===== src/rtl/wb_pipe_reg_pkg.sv =====
// Shared constants, FSM encoding and entry layout for the MEM->WB register.
// Optional forwarding lookup is enabled with WB_PIPE_FWD_EN.
package wb_pipe_reg_pkg;

    localparam logic        RstEnable  = 1'b1;
    localparam logic        Stop       = 1'b1;
    localparam logic        NoStop     = 1'b0;
    localparam logic [4:0]  NOPRegAddr = 5'b00000;
    localparam logic [31:0] ZeroWord   = 32'h0000_0000;

    typedef enum logic [1:0] {
        EMPTY = 2'b00,
        FULL  = 2'b01,
        SKID  = 2'b10
    } wb_state_e;

    typedef struct packed {
        logic [4:0]  wd;
        logic        wreg;
        logic [31:0] wdata;
    } wb_entry_t;

endpackage


===== src/rtl/wb_pipe_reg_if.sv =====
// MEM->WB writeback bus: input handshake, output handshake, optional
// forwarding lookup (WB_PIPE_FWD_EN).
interface wb_pipe_reg_if #(
    parameter int AW     = 5,
    parameter int DW     = 32,
    parameter int NUM_CH = 2
);
    logic                 in_valid;
    logic                 in_ready;
    logic [NUM_CH*AW-1:0] in_wd;
    logic [NUM_CH-1:0]    in_wreg;
    logic [NUM_CH*DW-1:0] in_wdata;
    logic                 out_ready;
    logic                 out_valid;
    logic [NUM_CH*AW-1:0] out_wd;
    logic [NUM_CH-1:0]    out_wreg;
    logic [NUM_CH*DW-1:0] out_wdata;
`ifdef WB_PIPE_FWD_EN
    logic [AW-1:0]        fwd_addr;
    logic                 fwd_hit;
    logic [DW-1:0]        fwd_data;
`endif

    modport master (
        output in_valid, in_wd, in_wreg, in_wdata, out_ready,
`ifdef WB_PIPE_FWD_EN
        output fwd_addr,
        input  fwd_hit, fwd_data,
`endif
        input  in_ready, out_valid, out_wd, out_wreg, out_wdata
    );

    modport slave (
        input  in_valid, in_wd, in_wreg, in_wdata, out_ready,
`ifdef WB_PIPE_FWD_EN
        input  fwd_addr,
        output fwd_hit, fwd_data,
`endif
        output in_ready, out_valid, out_wd, out_wreg, out_wdata
    );

endinterface


===== src/rtl/wb_entry_sanitize.sv =====
// Masks writes to x0 and resolves same-address collisions within one entry;
// the higher channel keeps its write.
module wb_entry_sanitize #(
    parameter int AW     = 5,
    parameter int NUM_CH = 2
) (
    input  logic [NUM_CH-1:0][AW-1:0] wd,
    input  logic [NUM_CH-1:0]         wreg,
    output logic [NUM_CH-1:0]         wreg_o
);

    always_comb begin
        wreg_o = '0;
        for (int i = 0; i < NUM_CH; i++) begin
            wreg_o[i] = wreg[i] && (wd[i] != '0);
            for (int j = i + 1; j < NUM_CH; j++) begin
                if (wreg[j] && (wd[j] == wd[i]))
                    wreg_o[i] = 1'b0;
            end
        end
    end

endmodule


===== src/rtl/wb_pipe_reg.sv =====
// MEM->WB pipeline register with 2-entry skid buffer, flush and stall vector.
// Define WB_PIPE_FWD_EN to add the combinational forwarding lookup.
module wb_pipe_reg
    import wb_pipe_reg_pkg::*;
#(
    parameter int AW        = 5,
    parameter int DW        = 32,
    parameter int NUM_CH    = 2,
    parameter int STALL_W   = 6,
    parameter int STAGE_IDX = 3
) (
    input  logic               clk,
    input  logic               rst,
    input  logic               rdy,
    input  logic [STALL_W-1:0] stall,
    input  logic               flush,
    wb_pipe_reg_if.slave       bus
);

    typedef struct packed {
        logic [NUM_CH-1:0][AW-1:0] wd;
        logic [NUM_CH-1:0]         wreg;
        logic [NUM_CH-1:0][DW-1:0] wdata;
    } entry_t;

    wb_state_e         state_q, state_d;
    entry_t            head_q, head_d;
    entry_t            skid_q, skid_d;
    entry_t            in_ent;
    logic              in_ready_q, in_ready_d;
    logic [NUM_CH-1:0] in_wreg_s;
    logic              acc, pop, out_vld;
    logic              unused_stall;

    assign unused_stall = ^stall;

    wb_entry_sanitize #(
        .AW     (AW),
        .NUM_CH (NUM_CH)
    ) u_sanitize (
        .wd     (bus.in_wd),
        .wreg   (bus.in_wreg),
        .wreg_o (in_wreg_s)
    );

    always_comb begin
        in_ent.wd    = bus.in_wd;
        in_ent.wreg  = in_wreg_s;
        in_ent.wdata = bus.in_wdata;
    end

    assign out_vld = (state_q != EMPTY);
    assign acc = bus.in_valid && in_ready_q && (stall[STAGE_IDX] != Stop);
    assign pop = out_vld && bus.out_ready && (stall[STAGE_IDX+1] != Stop);

    always_comb begin
        state_d = state_q;
        head_d  = head_q;
        skid_d  = skid_q;
        if (flush) begin
            state_d = EMPTY;
            head_d  = '0;
            skid_d  = '0;
        end else if (rdy) begin
            unique case (state_q)
                EMPTY: begin
                    if (acc) begin
                        state_d = FULL;
                        head_d  = in_ent;
                    end
                end
                FULL: begin
                    if (acc && pop) begin
                        head_d  = in_ent;
                    end else if (acc) begin
                        state_d = SKID;
                        skid_d  = in_ent;
                    end else if (pop) begin
                        state_d = EMPTY;
                    end
                end
                SKID: begin
                    if (pop) begin
                        state_d = FULL;
                        head_d  = skid_q;
                    end
                end
                default: state_d = EMPTY;
            endcase
        end
        in_ready_d = (state_d != SKID);
    end

    always_ff @(posedge clk) begin
        if (rst == RstEnable) begin
            state_q    <= EMPTY;
            head_q     <= '0;
            skid_q     <= '0;
            in_ready_q <= 1'b1;
        end else begin
            state_q    <= state_d;
            head_q     <= head_d;
            skid_q     <= skid_d;
            in_ready_q <= in_ready_d;
        end
    end

    // Stale head contents are masked so an empty stage reads as a NOP.
    assign bus.in_ready  = in_ready_q;
    assign bus.out_valid = out_vld;
    assign bus.out_wd    = out_vld ? head_q.wd : '0;
    assign bus.out_wreg  = out_vld ? head_q.wreg : '0;
    assign bus.out_wdata = out_vld ? head_q.wdata : '0;

`ifdef WB_PIPE_FWD_EN
    // Skid is younger than head, so it is searched last and overrides.
    always_comb begin
        bus.fwd_hit  = 1'b0;
        bus.fwd_data = '0;
        if (bus.fwd_addr != '0) begin
            if (out_vld) begin
                for (int c = 0; c < NUM_CH; c++) begin
                    if (head_q.wreg[c] && head_q.wd[c] == bus.fwd_addr) begin
                        bus.fwd_hit  = 1'b1;
                        bus.fwd_data = head_q.wdata[c];
                    end
                end
            end
            if (state_q == SKID) begin
                for (int c = 0; c < NUM_CH; c++) begin
                    if (skid_q.wreg[c] && skid_q.wd[c] == bus.fwd_addr) begin
                        bus.fwd_hit  = 1'b1;
                        bus.fwd_data = skid_q.wdata[c];
                    end
                end
            end
        end
    end
`endif

endmodule


===== src/flat_wrapper.sv =====
// flat-port wrapper written by rule: the top's interface ports become plain ports
module wb_pipe_reg_flat import wb_pipe_reg_pkg::*;
#(
    parameter int AW        = 5,
    parameter int DW        = 32,
    parameter int NUM_CH    = 2,
    parameter int STALL_W   = 6,
    parameter int STAGE_IDX = 3
)
  (clk, rst, rdy, stall, flush, bus_in_valid, bus_in_wd, bus_in_wreg, bus_in_wdata, bus_out_ready, bus_in_ready, bus_out_valid, bus_out_wd, bus_out_wreg, bus_out_wdata);
  wb_pipe_reg_if #(.AW(AW), .DW(DW), .NUM_CH(NUM_CH)) bus_i ();
  input  logic clk;
  input  logic rst;
  input  logic rdy;
  input  logic [STALL_W-1:0] stall;
  input  logic flush;
  input wire logic [$bits(bus_i.in_valid)-1:0] bus_in_valid;
  input wire logic [$bits(bus_i.in_wd)-1:0] bus_in_wd;
  input wire logic [$bits(bus_i.in_wreg)-1:0] bus_in_wreg;
  input wire logic [$bits(bus_i.in_wdata)-1:0] bus_in_wdata;
  input wire logic [$bits(bus_i.out_ready)-1:0] bus_out_ready;
  output wire logic [$bits(bus_i.in_ready)-1:0] bus_in_ready;
  output wire logic [$bits(bus_i.out_valid)-1:0] bus_out_valid;
  output wire logic [$bits(bus_i.out_wd)-1:0] bus_out_wd;
  output wire logic [$bits(bus_i.out_wreg)-1:0] bus_out_wreg;
  output wire logic [$bits(bus_i.out_wdata)-1:0] bus_out_wdata;
  assign bus_i.in_valid = bus_in_valid;
  assign bus_i.in_wd = bus_in_wd;
  assign bus_i.in_wreg = bus_in_wreg;
  assign bus_i.in_wdata = bus_in_wdata;
  assign bus_i.out_ready = bus_out_ready;
  assign bus_in_ready = bus_i.in_ready;
  assign bus_out_valid = bus_i.out_valid;
  assign bus_out_wd = bus_i.out_wd;
  assign bus_out_wreg = bus_i.out_wreg;
  assign bus_out_wdata = bus_i.out_wdata;
  wb_pipe_reg #(.AW(AW), .DW(DW), .NUM_CH(NUM_CH), .STALL_W(STALL_W), .STAGE_IDX(STAGE_IDX)) u_core (.clk(clk), .rst(rst), .rdy(rdy), .stall(stall), .flush(flush), .bus(bus_i));
endmodule

===== config.mk =====
export PLATFORM = ihp-sg13g2
export DESIGN_NAME = wb_pipe_reg_flat
export DESIGN_NICKNAME = d
export VERILOG_FILES = /design/src/rtl/wb_pipe_reg_pkg.sv /design/src/rtl/wb_pipe_reg_if.sv /design/src/rtl/wb_entry_sanitize.sv /design/src/rtl/wb_pipe_reg.sv /design/src/flat_wrapper.sv
export SDC_FILE = /design/constraint.sdc
export NUM_CORES = 1
export LEC_CHECK = 0
export ABC_AREA = 1
export ABC_CLOCK_PERIOD_IN_PS = 3300
export CAP_MARGIN = 10
export CORE_MARGIN = 24
export CORE_UTILIZATION = 50
export DETAILED_ROUTE_END_ITERATION = 16
export DONT_BUFFER_PORTS = 1
export GPL_TIMING_DRIVEN = 0
export PLACE_DENSITY = 0.68
export REMOVE_ABC_BUFFERS = 1
export SLEW_MARGIN = 20
export SYNTH_ARGS = -nofsm -noshare
export SYNTH_HDL_FRONTEND = slang
export SYNTH_SLANG_ARGS = --single-unit
export TNS_END_PERCENT = 100

===== constraint.sdc =====
create_clock -name clk -period 3.3 [get_ports clk]
set_input_delay 0.165 -clock clk [delete_from_list [all_inputs] [get_ports clk]]
set_output_delay 0.165 -clock clk [all_outputs]
set_load 0.05 [all_outputs]

==> results.md, run 1 <==
* RSZ-0062 raised after global routing: false
* Kind of critical path: register to register
* Fin cells at around 1,300
* Post-DP HPWL at between 20 and 30 mm
* Detailed-route DRC error count at 0
* # hold bufs at CTS at between 70 and 80
* P&R area growth vs syn at 28.5%
* Remaining Overflow, GRT at 0
* Final critical-path share of the clock period at 71.6%
* Number of diodes at 0
* Drt first-iter violations at roughly 270
* Die X at roughly 220 um
* Failing checks: max-fanout violations
* Slew Limit Headroom at approximately four fifths
* Yosys warning count at 1
* Area share of the largest cell type after synthesis at 53.0%
* Fin. Hold Viols at 0
* Maximum clock path buffer count at 3
* H-Tree Depth at 5
* Reg-to-reg startpoint: u_core.state_q[0]$_SDFF_PP0_
* Synth Instances at between 900 and 1,000
* Max Clock Skew at a little under 0.006 ns
* N_taps at 0
* Startpoint types: register
* Simple-gate area share of the yosys netlist at between 10% and 20%
* Min-delay worst type: primary input to register
* Max stage delay on crit path at roughly 0.26 ns
* Port Buf Inserts at 0
* Multi-input logic area at 0.00556 mm^2
* Reg2reg end: u_core.head_q[12]$_SDFFE_PP0P_
* # rows at 44
* Crit end category: register
* Crit Path Max Fanout at 8
* Reg2reg path depth at 13
* First-pass GRT wire length at a little over 50 mm
* WL final at approximately 33 mm
* Die Span Y at roughly 220 um
* Post-synthesis xor/xnor area fraction at less than 1%
* Status: finished, violations left
* Critical path required time at approximately 3.5 ns
* Synth area leaders: dfrbpq_1, a21oi_1, nor2_1
* Total track usage at 9.31%
* Largest family of logic cells by synthesized area: compound AO/OA/AOI/OAI gates
* Placed cell area at between 0.015 and 0.02 mm^2
* Post-CTS Setup Bufs at 0
* Leakage Power at just over 700 nW
* FMAX at 423 MHz
* Cell mode on critical path: buf_1
* Via count at approximately 7,000
* # setup viols final at 0
* Min-delay src: bus_in_wdata[26]
* WHS Endpoint: u_core.head_q[26]$_SDFFE_PP0P_
* Initial core utilization at around 51%
* Drt wl/cell at approximately 25 um
* Placed cell count at approximately 1,200
* Max-cap violations at 0
* Via-per-instance ratio at roughly 5.4
* Post-CTS resize count at 0
* Syn Area/Cell at 14.9 um^2
* Ratio of cells with drive above 1 in the final layout at under 10%
* Cts bufs inserted at 49
* Initial antenna violation count at 0
* Min-Delay Path Depth at 4
* CP arrival at 2.60 ns
* Peak supply drop at approximately 3400 uV
* Clk Latency, worst-skew pair at 0.37 ns
* Core ar. at 0.0281 mm^2
* Min Tclk post-route at roughly 2.4 ns
* Top Ports at 166
* Clk slew on worst S/H paths at roughly 0.03 ns
* Largest delay share family, worst path: buffers and inverters
* Layout fillers at 1,422
* Critical-path top delay cell: inv_1
* Leading area contributor after synthesis: dfrbpq_1
* Share of the yosys chip area belonging to registers at between 50% and 60%
* Power Density at between 200 and 300 mW/mm^2
* Num Clock Sinks at approximately 160
* Max-fanout violation count at 1
* Post-route cell area at about 0.018 mm^2
* Clk root buf: buf_8
* Mux contribution to synthesized area at 0%
* Drt first pass iters at 4
* Worst-Margin Slew at about 0.54 ns
* Yosys reg bits at ~160
* Post-synth cell types at 22
* Max Slew Vio Count at 0
* Number of global-route vias before repair at roughly 7,300
* Mapped cell area at 0.0143 mm^2
* Final ANT Viol Nets at 0
* CP Cell Sequence: nor2_2 > buf_1 > buf_1 > inv_1 > a21oi_1 > nand3_1 > buf_1 > buf_1 > buf_1 > buf_1 > nor2_1 > a21oi_2 > nor2_1
* CP bufs+invs at 7
* Largest net degree at the start of global routing at 17
* Compound-Gate Fraction of Synth Area at between 20% and 30%
* CTS tree: done
* Die Area at 0.0472 mm^2
* Flop2flop setup slack at 0.94 ns
* Register area at approximately 0.0076 mm^2
* Nets at 1,377
* Routability congestion estimate at between 0.5 and 0.6
[cells by family after synthesis]
group	after synthesis
XOR/XNOR	4
other	1
AO/OA/AOI/OAI	308
flip-flops	155
buffers and inverters	160
AND/OR/NAND/NOR	335
[worst min-delay path, cell delays in order]
cell and delay (ns):
a21oi_1 0.07, nor2_1 0.04, a21oi_1 0.05, nor2_1 0.03
[cells in the final DEF (no fill, tap or decap), types with 4 or more instances in the layout]
cell and count:
dlygate4sd3_1 77, buf_16 16, o21ai_1 77, xor2_1 4, tiehi 155, a21oi_1 212
nand2_1 13, dfrbpq_1 155, a21oi_2 18, inv_1 90, buf_1 118, buf_8 33
nor2b_1 78, nor2_1 232
[routing by layer]
metal	part of all wire (%)	routed length, um	track usage (%)	up-vias
Metal1	-	-	-	3740
Metal3	43	14300	14.2	113
Metal2	54	17700	24.0	3164
Metal4	2.8	926	0.148	0
Metal5	0	0	0	-
[registers in the layout, summed over array words and instances (netlist names)]
| signal | cells |
|---|---|
| u_core.skid_q | 76 |
| u_core.state_q | 2 |
| u_core.head_q | 76 |
| u_core.bus.in_ready | 1 |
[how the worst max path moves through the flow]
stage / slack [ns] / start / end / depth (start not counted)
CTS: 0.93 / u_core.state_q[0]$_SDFF_PP0_ / u_core.head_q[12]$_SDFFE_PP0P_ / 13
detailed placement: 0.94 / u_core.state_q[0]$_SDFF_PP0_ / u_core.head_q[12]$_SDFFE_PP0P_ / 13
floorplan: -1.91 / u_core.state_q[0]$_SDFF_PP0_ / u_core.head_q[0]$_SDFFE_PP0P_ / 7
finish: 0.94 / u_core.state_q[0]$_SDFF_PP0_ / u_core.head_q[12]$_SDFFE_PP0P_ / 13
global route: 0.72 / u_core.state_q[0]$_SDFF_PP0_ / u_core.bus.in_ready$_SDFF_PP1_ / 13
global placement: -4.62 / u_core.state_q[0]$_SDFF_PP0_ / u_core.head_q[9]$_SDFFE_PP0P_ / 7
[stage by stage]
step / utilization (%) / power (mW) / TNS, ns / hold WS, ns / setup WS [ns]
3_3_place_gp: 52.5 / 2.74 / -428.14 / 0.279 / -4.62
6_report: 65.4 / 4.85 / 0 / 0.0178 / 0.937
5_1_grt: 65.4 / 4.98 / 0 / 0.00745 / 0.717
3_5_place_dp: 55.5 / 2.73 / 0 / 0.283 / 0.944
2_1_floorplan: - / 2.70 / -145.81 / 0.271 / -1.91
4_1_cts: 65.4 / 4.87 / 0 / 0.00000899 / 0.927
[layout make-up]
cell class,instances,area share [%]
clock inverter,5,0.148
sequential,155,41.3
clock buffer,49,8.18
multi-input combinational,647,30.2
inverter,86,2.56
timing repair buffer,195,11.5
tie,155,6.12
[synth_stat cells (all sizes together)]
master and n:
a21oi 230, a22oi 1, buf 74, dfrbpq 155
inv 86, nand2 13, nand2b 2, nand3 3
nand3b 1, nor2 234, nor2b 78, nor3 3
nor4 1, o21ai 77, tiehi 1, xor2 4
[where the power goes]
part           internal, mW  switching [mW]
Sequential             2.56         0.00444
Clock                  1.44           0.635
Combinational        0.0912           0.120
Total                  4.09           0.760
Note: power is estimated with default switching activity, not from simulation.
==> run 2, diff against run 1 <==
- ABC_AREA: 1 -> 0
- ABC_CLOCK_PERIOD_IN_PS: 3300 -> 2250
- clock period: 3.3 -> 2.25 ns (I/O delays scaled with it)
==> run 2 against run 1 <==
The flow still finishes with violations (max-fanout violations). Die area rose by 0.37%. Sequential share of layout area hardly changed. Total power grew 48%. Synthesized cell count fell by 9.1%. Non-clock buffer count down 7. Clock skew barely moved. Routed wire length shrank 0.60%. Final cell count shrank 7.4%. Area after synthesis increased by 0.47%. First-iteration DRC count rose by 4.0%. Design area hardly changed. Highest routed layer is now Metal5.
==> results.md, run 2 <==
* Placed cell area at 0.0156 mm^2 (-0.27%)
* Final critical-path share of the clock period at 92.3% (+21 points)
* Nets at 1,282 (-6.9%)
* Die Span Y at 218 um (+0.18%)
* Slew Limit Headroom at 86.1% (+7.8 points)
* Min Tclk post-route at 2.08 ns (-0.287 ns)
* Register area at 0.00759 mm^2 (unchanged)
* N_taps at 0 (unchanged)
* Leakage Power at 730 nW (+2.3%)
* Syn Area/Cell at 16.4 um^2 (+11%)
* Port Buf Inserts at 0 (unchanged)
* WL final at 32.7 mm (-0.60%)
* H-Tree Depth at 5 (unchanged)
* DP Worst Slack at 0.254 ns (-0.690 ns)
* Reg-to-reg startpoint: u_core.bus.in_ready$_SDFF_PP1_
* CP arrival at 2.31 ns (-0.29 ns)
* Via-per-instance ratio at 5.56 (+2.4%)
* Number of global-route vias before repair at 6,829 (-6.3%)
* WL Metal3 at 15.4 mm (+8.0%)
* RSZ-0062 raised after global routing: false
* First-pass GRT wire length at 49.6 mm (-2.2%)
* Drt wl/cell at 27.4 um (+7.3%)
* DRT Metal2 WL at 16.6 mm (-6.6%)
* Flop2flop setup slack at 0.17 ns (-0.76 ns)
* Drt first pass iters at 4 (unchanged)
* Routability congestion estimate at 0.538 (+1.5%)
* Clk Latency, worst-skew pair at 0.37 ns (about the same)
* Die X at 218 um (+0.18%)
* Setup TNS at 0 ns (unchanged)
* Number of diodes at 0 (unchanged)
* # setup viols final at 0 (unchanged)
* Core ar. at 0.0282 mm^2 (+0.28%)
* Startpoint types: register
* P&R area growth vs syn at 27.9%
* Top flop regs: u_core.head_q: 76 flops, u_core.skid_q: 76 flops, u_core.state_q: 2 flops
* Post-synth cell types at 29 (+32%)
* Layout fillers at 1,376 (-3.2%)
* Reg2reg end: u_core.skid_q[64]$_SDFFE_PP0P_
* Leading cell types in the layout, fill and taps excluded: dfrbpq_1, tiehi, nor2_1
* Remaining Overflow, GRT at 0 (unchanged)
* Worst-Margin Slew at 0.348 ns (-0.196 ns)
* Initial antenna violation count at 0 (unchanged)
* Fin cells at 1,197 (-7.4%)
* Count leader, synth: dfrbpq_1
* Minimum hold slack at 0.0323 ns (+0.0145 ns)
* Power Density at 391 mW/mm^2 (+48%)
* Max Clock Skew at 0.00621 ns (+0.000342 ns)
* CP startpoint: u_core.bus.in_ready$_SDFF_PP1_
* Metal4 routed WL at 741 um (-20%)
* Commonest cells post-synth: dfrbpq_1, nor2_1, nand2_1
* Multi-input logic area at 0.00605 mm^2 (+8.9%)
* Peak supply drop at 6670 uV (+95%)
* Leading area contributor after synthesis: dfrbpq_1
* CTS tree: done
* Num Clock Sinks at 155 (unchanged)
* Failing checks: max-fanout violations
* Post-CTS resize count at 0 (unchanged)
* Synth Instances at 875 (-9.1%)
* Clk slew on worst S/H paths at 0.03 ns (about the same)
* Drt first-iter violations at 283 (+4.0%)
* Reg2reg path depth at 7 (-6)
* Tot Pwr at 7.19 mW (+48%)
* Max Slew Vio Count at 0 (unchanged)
* Die Area at 0.0474 mm^2 (+0.37%)
* Placed cell count at 1,063 (-8.4%)
* Min-delay worst type: primary input to register
* Detailed-route DRC error count at 0 (unchanged)
* Cts bufs inserted at 49 (unchanged)
* Yosys warning count at 1 (unchanged)
* Synth area leaders: dfrbpq_1, mux2_1, nor2_1
* Critical path required time at 2.49 ns (-1.05 ns)
* Fin util at 65.3% (-0.16 points)
* Fin. Hold Viols at 0 (unchanged)
* # rows at 44 (unchanged)
* CP Capture Point: u_core.skid_q[64]$_SDFFE_PP0P_
* Top Ports at 166 (unchanged)
* Most used DFF post-synth: dfrbpq_1
* Largest net degree at the start of global routing at 17 (unchanged)
* Crit end category: register
* Status: finished, violations left
* Final ANT Viol Nets at 0 (unchanged)
* Post-route cell area at 0.0184 mm^2 (about the same)
* FMAX at 482 MHz (+14%)
* Kind of critical path: register to register
* Max-cap violations at 0 (unchanged)
* Max-fanout violation count at 1 (unchanged)
* Clk root buf: buf_8
* Share of the yosys chip area belonging to registers at 52.8% (-0.25 points)
* Ratio of cells with drive above 1 in the final layout at 4.26% (-1.2 points)
* Via count at 6,655 (-5.2%)
* Initial core utilization at 51.0% (+0.094 points)
* Maximum clock path buffer count at 3 (unchanged)
* Area share of the largest cell type after synthesis at 52.8% (-0.25 points)
* Post-route setup slack at 0.174 ns (-0.763 ns)
* Yosys reg bits at 155 (unchanged)
* Post-DP HPWL at 24.5 mm (-3.3%)
* Crit Path Max Fanout at 8 (unchanged)
* Mapped cell area at 0.0144 mm^2 (+0.47%)
* Total track usage at 9.21% (-0.099 points)
-- run 2: cell count changes in the layout (fill, tap and decap cells not counted), moves of 76 or more --
cell / delta
and2_1: +76
nor2b_1: -76
nor2_1: -78
nand2_1: +139
inv_1: -84
a21oi_1: -133
-- run 2: worst max-delay path, stage by stage (launching register included) --
cell	delay [ns]
dfrbpq_1	0.33
nand3b_1	0.31
nor4_2	0.27
buf_1	0.18
buf_1	0.22
nand4_1	0.15
dlygate4sd3_1	0.41
a21oi_1	0.07
-- run 2: repair_timing --
| item | CTS | global route |
|---|---|---|
| endpoints found under the hold margin | 155 | 0 |
| hold buffers | 80 | 0 |
| setup buffers | 0 | 0 |
-- run 2: worst min-delay path by stage --
stage	start	to	slack, ns	cells after the start
detailed placement	bus_in_wdata[7]	u_core.skid_q[7]$_SDFFE_PP0P_	0.22	2
floorplan	bus_in_wdata[0]	u_core.skid_q[0]$_SDFFE_PP0P_	0.22	2
global route	stall[4]	u_core.bus.in_ready$_SDFF_PP1_	0.01	3
finish	stall[4]	u_core.bus.in_ready$_SDFF_PP1_	0.03	3
CTS	stall[4]	u_core.bus.in_ready$_SDFF_PP1_	0.009	3
global placement	bus_in_wdata[11]	u_core.skid_q[11]$_SDFFE_PP0P_	0.22	2
-- run 2: cell families (layout without fill, tap and decap cells) --
logic type             after synthesis  after routing  share of synthesized area, %
XOR/XNOR                             6              6                         0.606
multiplexers                        74             74                          9.34
flip-flops                         155            155                          52.8
buffers and inverters               75            243                          5.08
other                                1            155                        0.0505
AND/OR/NAND/NOR                    476            476                          26.5
AO/OA/AOI/OAI                       88             88                          5.65
-- run 2: final cells by class --
| type | instances | share of cell area [%] |
|---|---|---|
| timing repair buffer | 188 | 11.4 |
| sequential | 155 | 41.3 |
| multi-input combinational | 644 | 32.9 |
| clock inverter | 5 | 0.148 |
| inverter | 1 | 0.0296 |
| tie | 155 | 6.12 |
| clock buffer | 49 | 8.18 |
-- run 2: power breakdown --
group	internal, mW	switching (mW)	total (mW)
clock network	2.11	0.948	3.06
registers	3.78	0.0119	3.79
logic	0.154	0.180	0.334
-- run 2: per-layer routing --
metal / global-route usage, % / part of all wire, %
Metal5: 0 / 0.040
Metal4: 0.120 / 2.3
Metal3: 15.5 / 47
Metal2: 21.8 / 51
==> run 3, diff against run 2 <==
- ABC_CLOCK_PERIOD_IN_PS: 2250 -> 1890
- PLACE_DENSITY: 0.68 -> not set
- PLACE_DENSITY_LB_ADDON: not set -> 0.05
- clock period: 2.25 -> 1.89 ns (I/O delays scaled with it)
==> run 3 against run 2 <==
Largest power group unchanged. Combinational power is 22% higher. Clock skew is 0.0013 ns lower. Non-clock buffer count is 2 lower. The flow still finishes with violations (max-fanout violations). Clock power is 19% higher. Utilization is 0.17 points higher. Sequential share of layout area is 0.096 points lower. Via count is 2.2% higher. First-iteration DRC count is 12% higher. Design area is 0.26% higher. Final cell count is 0.17% lower. Die area stayed put. Sequential power is 19% higher.
==> results.md, run 3 (same netlist as run 2, synthesis figures left out) <==
* Status: finished, violations left
* Failing checks: max-fanout violations
* Initial core utilization at 51.0% (unchanged)
* Initial antenna violation count at 0 (unchanged)
* Sw frac at 15.9% (about the same)
* WHS Endpoint: u_core.state_q[1]$_SDFF_PP0_
* # rows at 44 (unchanged)
* Crit Path Max Fanout at 8 (unchanged)
* Reg-to-reg startpoint: u_core.bus.in_ready$_SDFF_PP1_
* Top Ports at 166 (unchanged)
* Reg2reg end: u_core.head_q[46]$_SDFFE_PP0P_
* Clk Latency, worst-skew pair at 0.37 ns (about the same)
* Max-cap violations at 0 (unchanged)
* Slew Limit Headroom at 88.3% (+2.2 points)
* Cts bufs inserted at 49 (unchanged)
* P&R area growth vs syn at 28.2%
* Flop2flop setup slack at 0.13 ns (-0.04 ns)
* Sequential power share at 52.7% (about the same)
* Final ANT Viol Nets at 0 (unchanged)
* Via-per-instance ratio at 5.69 (+2.4%)
* Leading cell types in the layout, fill and taps excluded: tiehi, nor2_1, dfrbpq_1
* WL final at 34.5 mm (+5.5%)
* Kind of critical path: register to register
* Power Density at 464 mW/mm^2 (+19%)
* Ratio of cells with drive above 1 in the final layout at 7.11% (+2.9 points)
* Min-delay src: stall[4]
* Drt wl/cell at 28.9 um (+5.7%)
* Port Buf Inserts at 0 (unchanged)
* Fin. Hold Viols at 0 (unchanged)
* Drt first-iter violations at 318 (+12%)
* Total track usage at 9.69% (+0.48 points)
* Reg2reg path depth at 9 (+2)
* # setup viols final at 0 (unchanged)
* Number of diodes at 0 (unchanged)
* Max-fanout violation count at 1 (unchanged)
* Most common cell after layout, fill and taps aside: tiehi
* Top flop regs: u_core.head_q: 76 flops, u_core.skid_q: 76 flops, u_core.state_q: 2 flops
* Internal Pwr Total at 7.20 mW (+19%)
* Nets at 1,280 (-0.16%)
* Leakage Power at 727 nW (-0.42%)
* First-pass GRT wire length at 52.5 mm (+5.8%)
* Largest net degree at the start of global routing at 17 (unchanged)
* Num Clock Sinks at 155 (unchanged)
* Combinational share of power at 4.8% (about the same)
* Switch Pwr at 1.36 mW (+19%)
* Core ar. at 0.0282 mm^2 (unchanged)
* Routability congestion estimate at 0.537 (about the same)
* Tot Pwr at 8.56 mW (+19%)
* N_taps at 0 (unchanged)
* Maximum clock path buffer count at 3 (unchanged)
* CP arrival at 1.98 ns (-0.33 ns)
* CTS tree: done
* Number of global-route vias before repair at 7,110 (+4.1%)
* Detailed-route DRC error count at 0 (unchanged)
* H-Tree Depth at 5 (unchanged)
* Startpoint types: register
* Clk root buf: buf_8
* Worst-Margin Slew at 0.292 ns (-0.0554 ns)
* Clk slew on worst S/H paths at 0.03 ns (about the same)
* Crit end category: register
* Drt first pass iters at 4 (unchanged)
* Min Tclk post-route at 1.76 ns (-0.320 ns)
* Min-delay worst type: primary input to register
* Max Clock Skew at 0.00491 ns (-0.00130 ns)
* Critical path required time at 2.11 ns (-0.38 ns)
* Die X at 218 um (unchanged)
* Max Slew Vio Count at 0 (unchanged)
* Die Area at 0.0474 mm^2 (unchanged)
* Clock network power share at 42.5% (about the same)
* Min-Delay Path Depth at 4 (+1)
* Peak supply drop at 6280 uV (-5.9%)
* Die Span Y at 218 um (unchanged)
* FMAX at 569 MHz (+18%)
* RSZ-0062 raised after global routing: false
* Post-DP HPWL at 25.9 mm (+5.7%)
* Remaining Overflow, GRT at 0 (unchanged)
* Final critical-path share of the clock period at 92.9% (+0.64 points)
* Via count at 6,803 (+2.2%)
* Minimum hold slack at 0.0609 ns (+0.0286 ns)
[run 3: metrics by stage]
stage                     setup WS, ns  util (%)  area, um^2  setup TNS (ns)  cells
after global placement           -2.32      52.4       14800         -359.81    955
after global routing           0.00186      65.4       18400               0   1195
after detailed placement        -0.275      55.1       15500          -10.06   1059
after floorplan                 -0.767         -       14800         -100.72    955
after CTS                       0.0499      65.3       18400               0   1196
final                            0.134      65.4       18400               0   1195
[run 3: routing by layer]
layer / GRT usage [%] / vias to the layer above / wire, um
Metal4: 0.147 / 2 / 783
Metal2: 24.5 / 3188 / 18500
Metal1: - / 3474 / -
Metal3: 15.2 / 139 / 15200
Metal5: 0 / - / 12
[run 3: how the worst max path moves through the flow]
stage                                   start                        endpoint  slack [ns]  cells past startpoint
4_1_cts          u_core.state_q[0]$_SDFF_PP0_               bus_out_wdata[32]        0.05                      5
2_1_floorplan  u_core.bus.in_ready$_SDFF_PP1_  u_core.skid_q[64]$_SDFFE_PP0P_       -0.77                      4
5_1_grt          u_core.state_q[0]$_SDFF_PP0_                   bus_out_wd[6]       0.002                      5
3_5_place_dp   u_core.bus.in_ready$_SDFF_PP1_  u_core.head_q[39]$_SDFFE_PP0P_       -0.28                      9
6_report       u_core.bus.in_ready$_SDFF_PP1_  u_core.head_q[46]$_SDFFE_PP0P_        0.13                      9
3_3_place_gp   u_core.bus.in_ready$_SDFF_PP1_  u_core.skid_q[64]$_SDFFE_PP0P_       -2.32                      4
[run 3: critical path: stages, from the launching register on]
cell and delay, ns:
dfrbpq_2 0.25, nand3b_1 0.09, buf_1 0.11, o21ai_1 0.11
a21oi_1 0.19, buf_2 0.20, buf_1 0.23, buf_1 0.24
nor2_1 0.08, nor3_1 0.11
[run 3: repair_timing]
item,4_1_cts,5_1_grt
hold buffers,80,0
endpoints found under the setup margin,94,77
endpoints found under the hold margin,155,0
pin swaps,1,0
gates resized for setup,7,27
setup buffers,3,0
[run 3: layout make-up]
type,count,area [um^2]
Timing Repair Buffer,186,2110
Tie cell,155,1120
Clock inverter,5,27.2
Inverter,1,5.44
Clock buffer,49,1500
Sequential cell,155,7600
Fill cell,1379,9740
Multi-Input combinational cell,644,6080
[run 3: power groups by stage]
stage / clock network, mW / registers, mW / logic [mW]
final: 3.64 / 4.51 / 0.408
after global routing: 3.81 / 4.51 / 0.449
after CTS: 3.66 / 4.51 / 0.398
after detailed placement: 0 / 4.55 / 0.274
after global placement: 0 / 4.55 / 0.275
after floorplan: 0 / 4.54 / 0.207
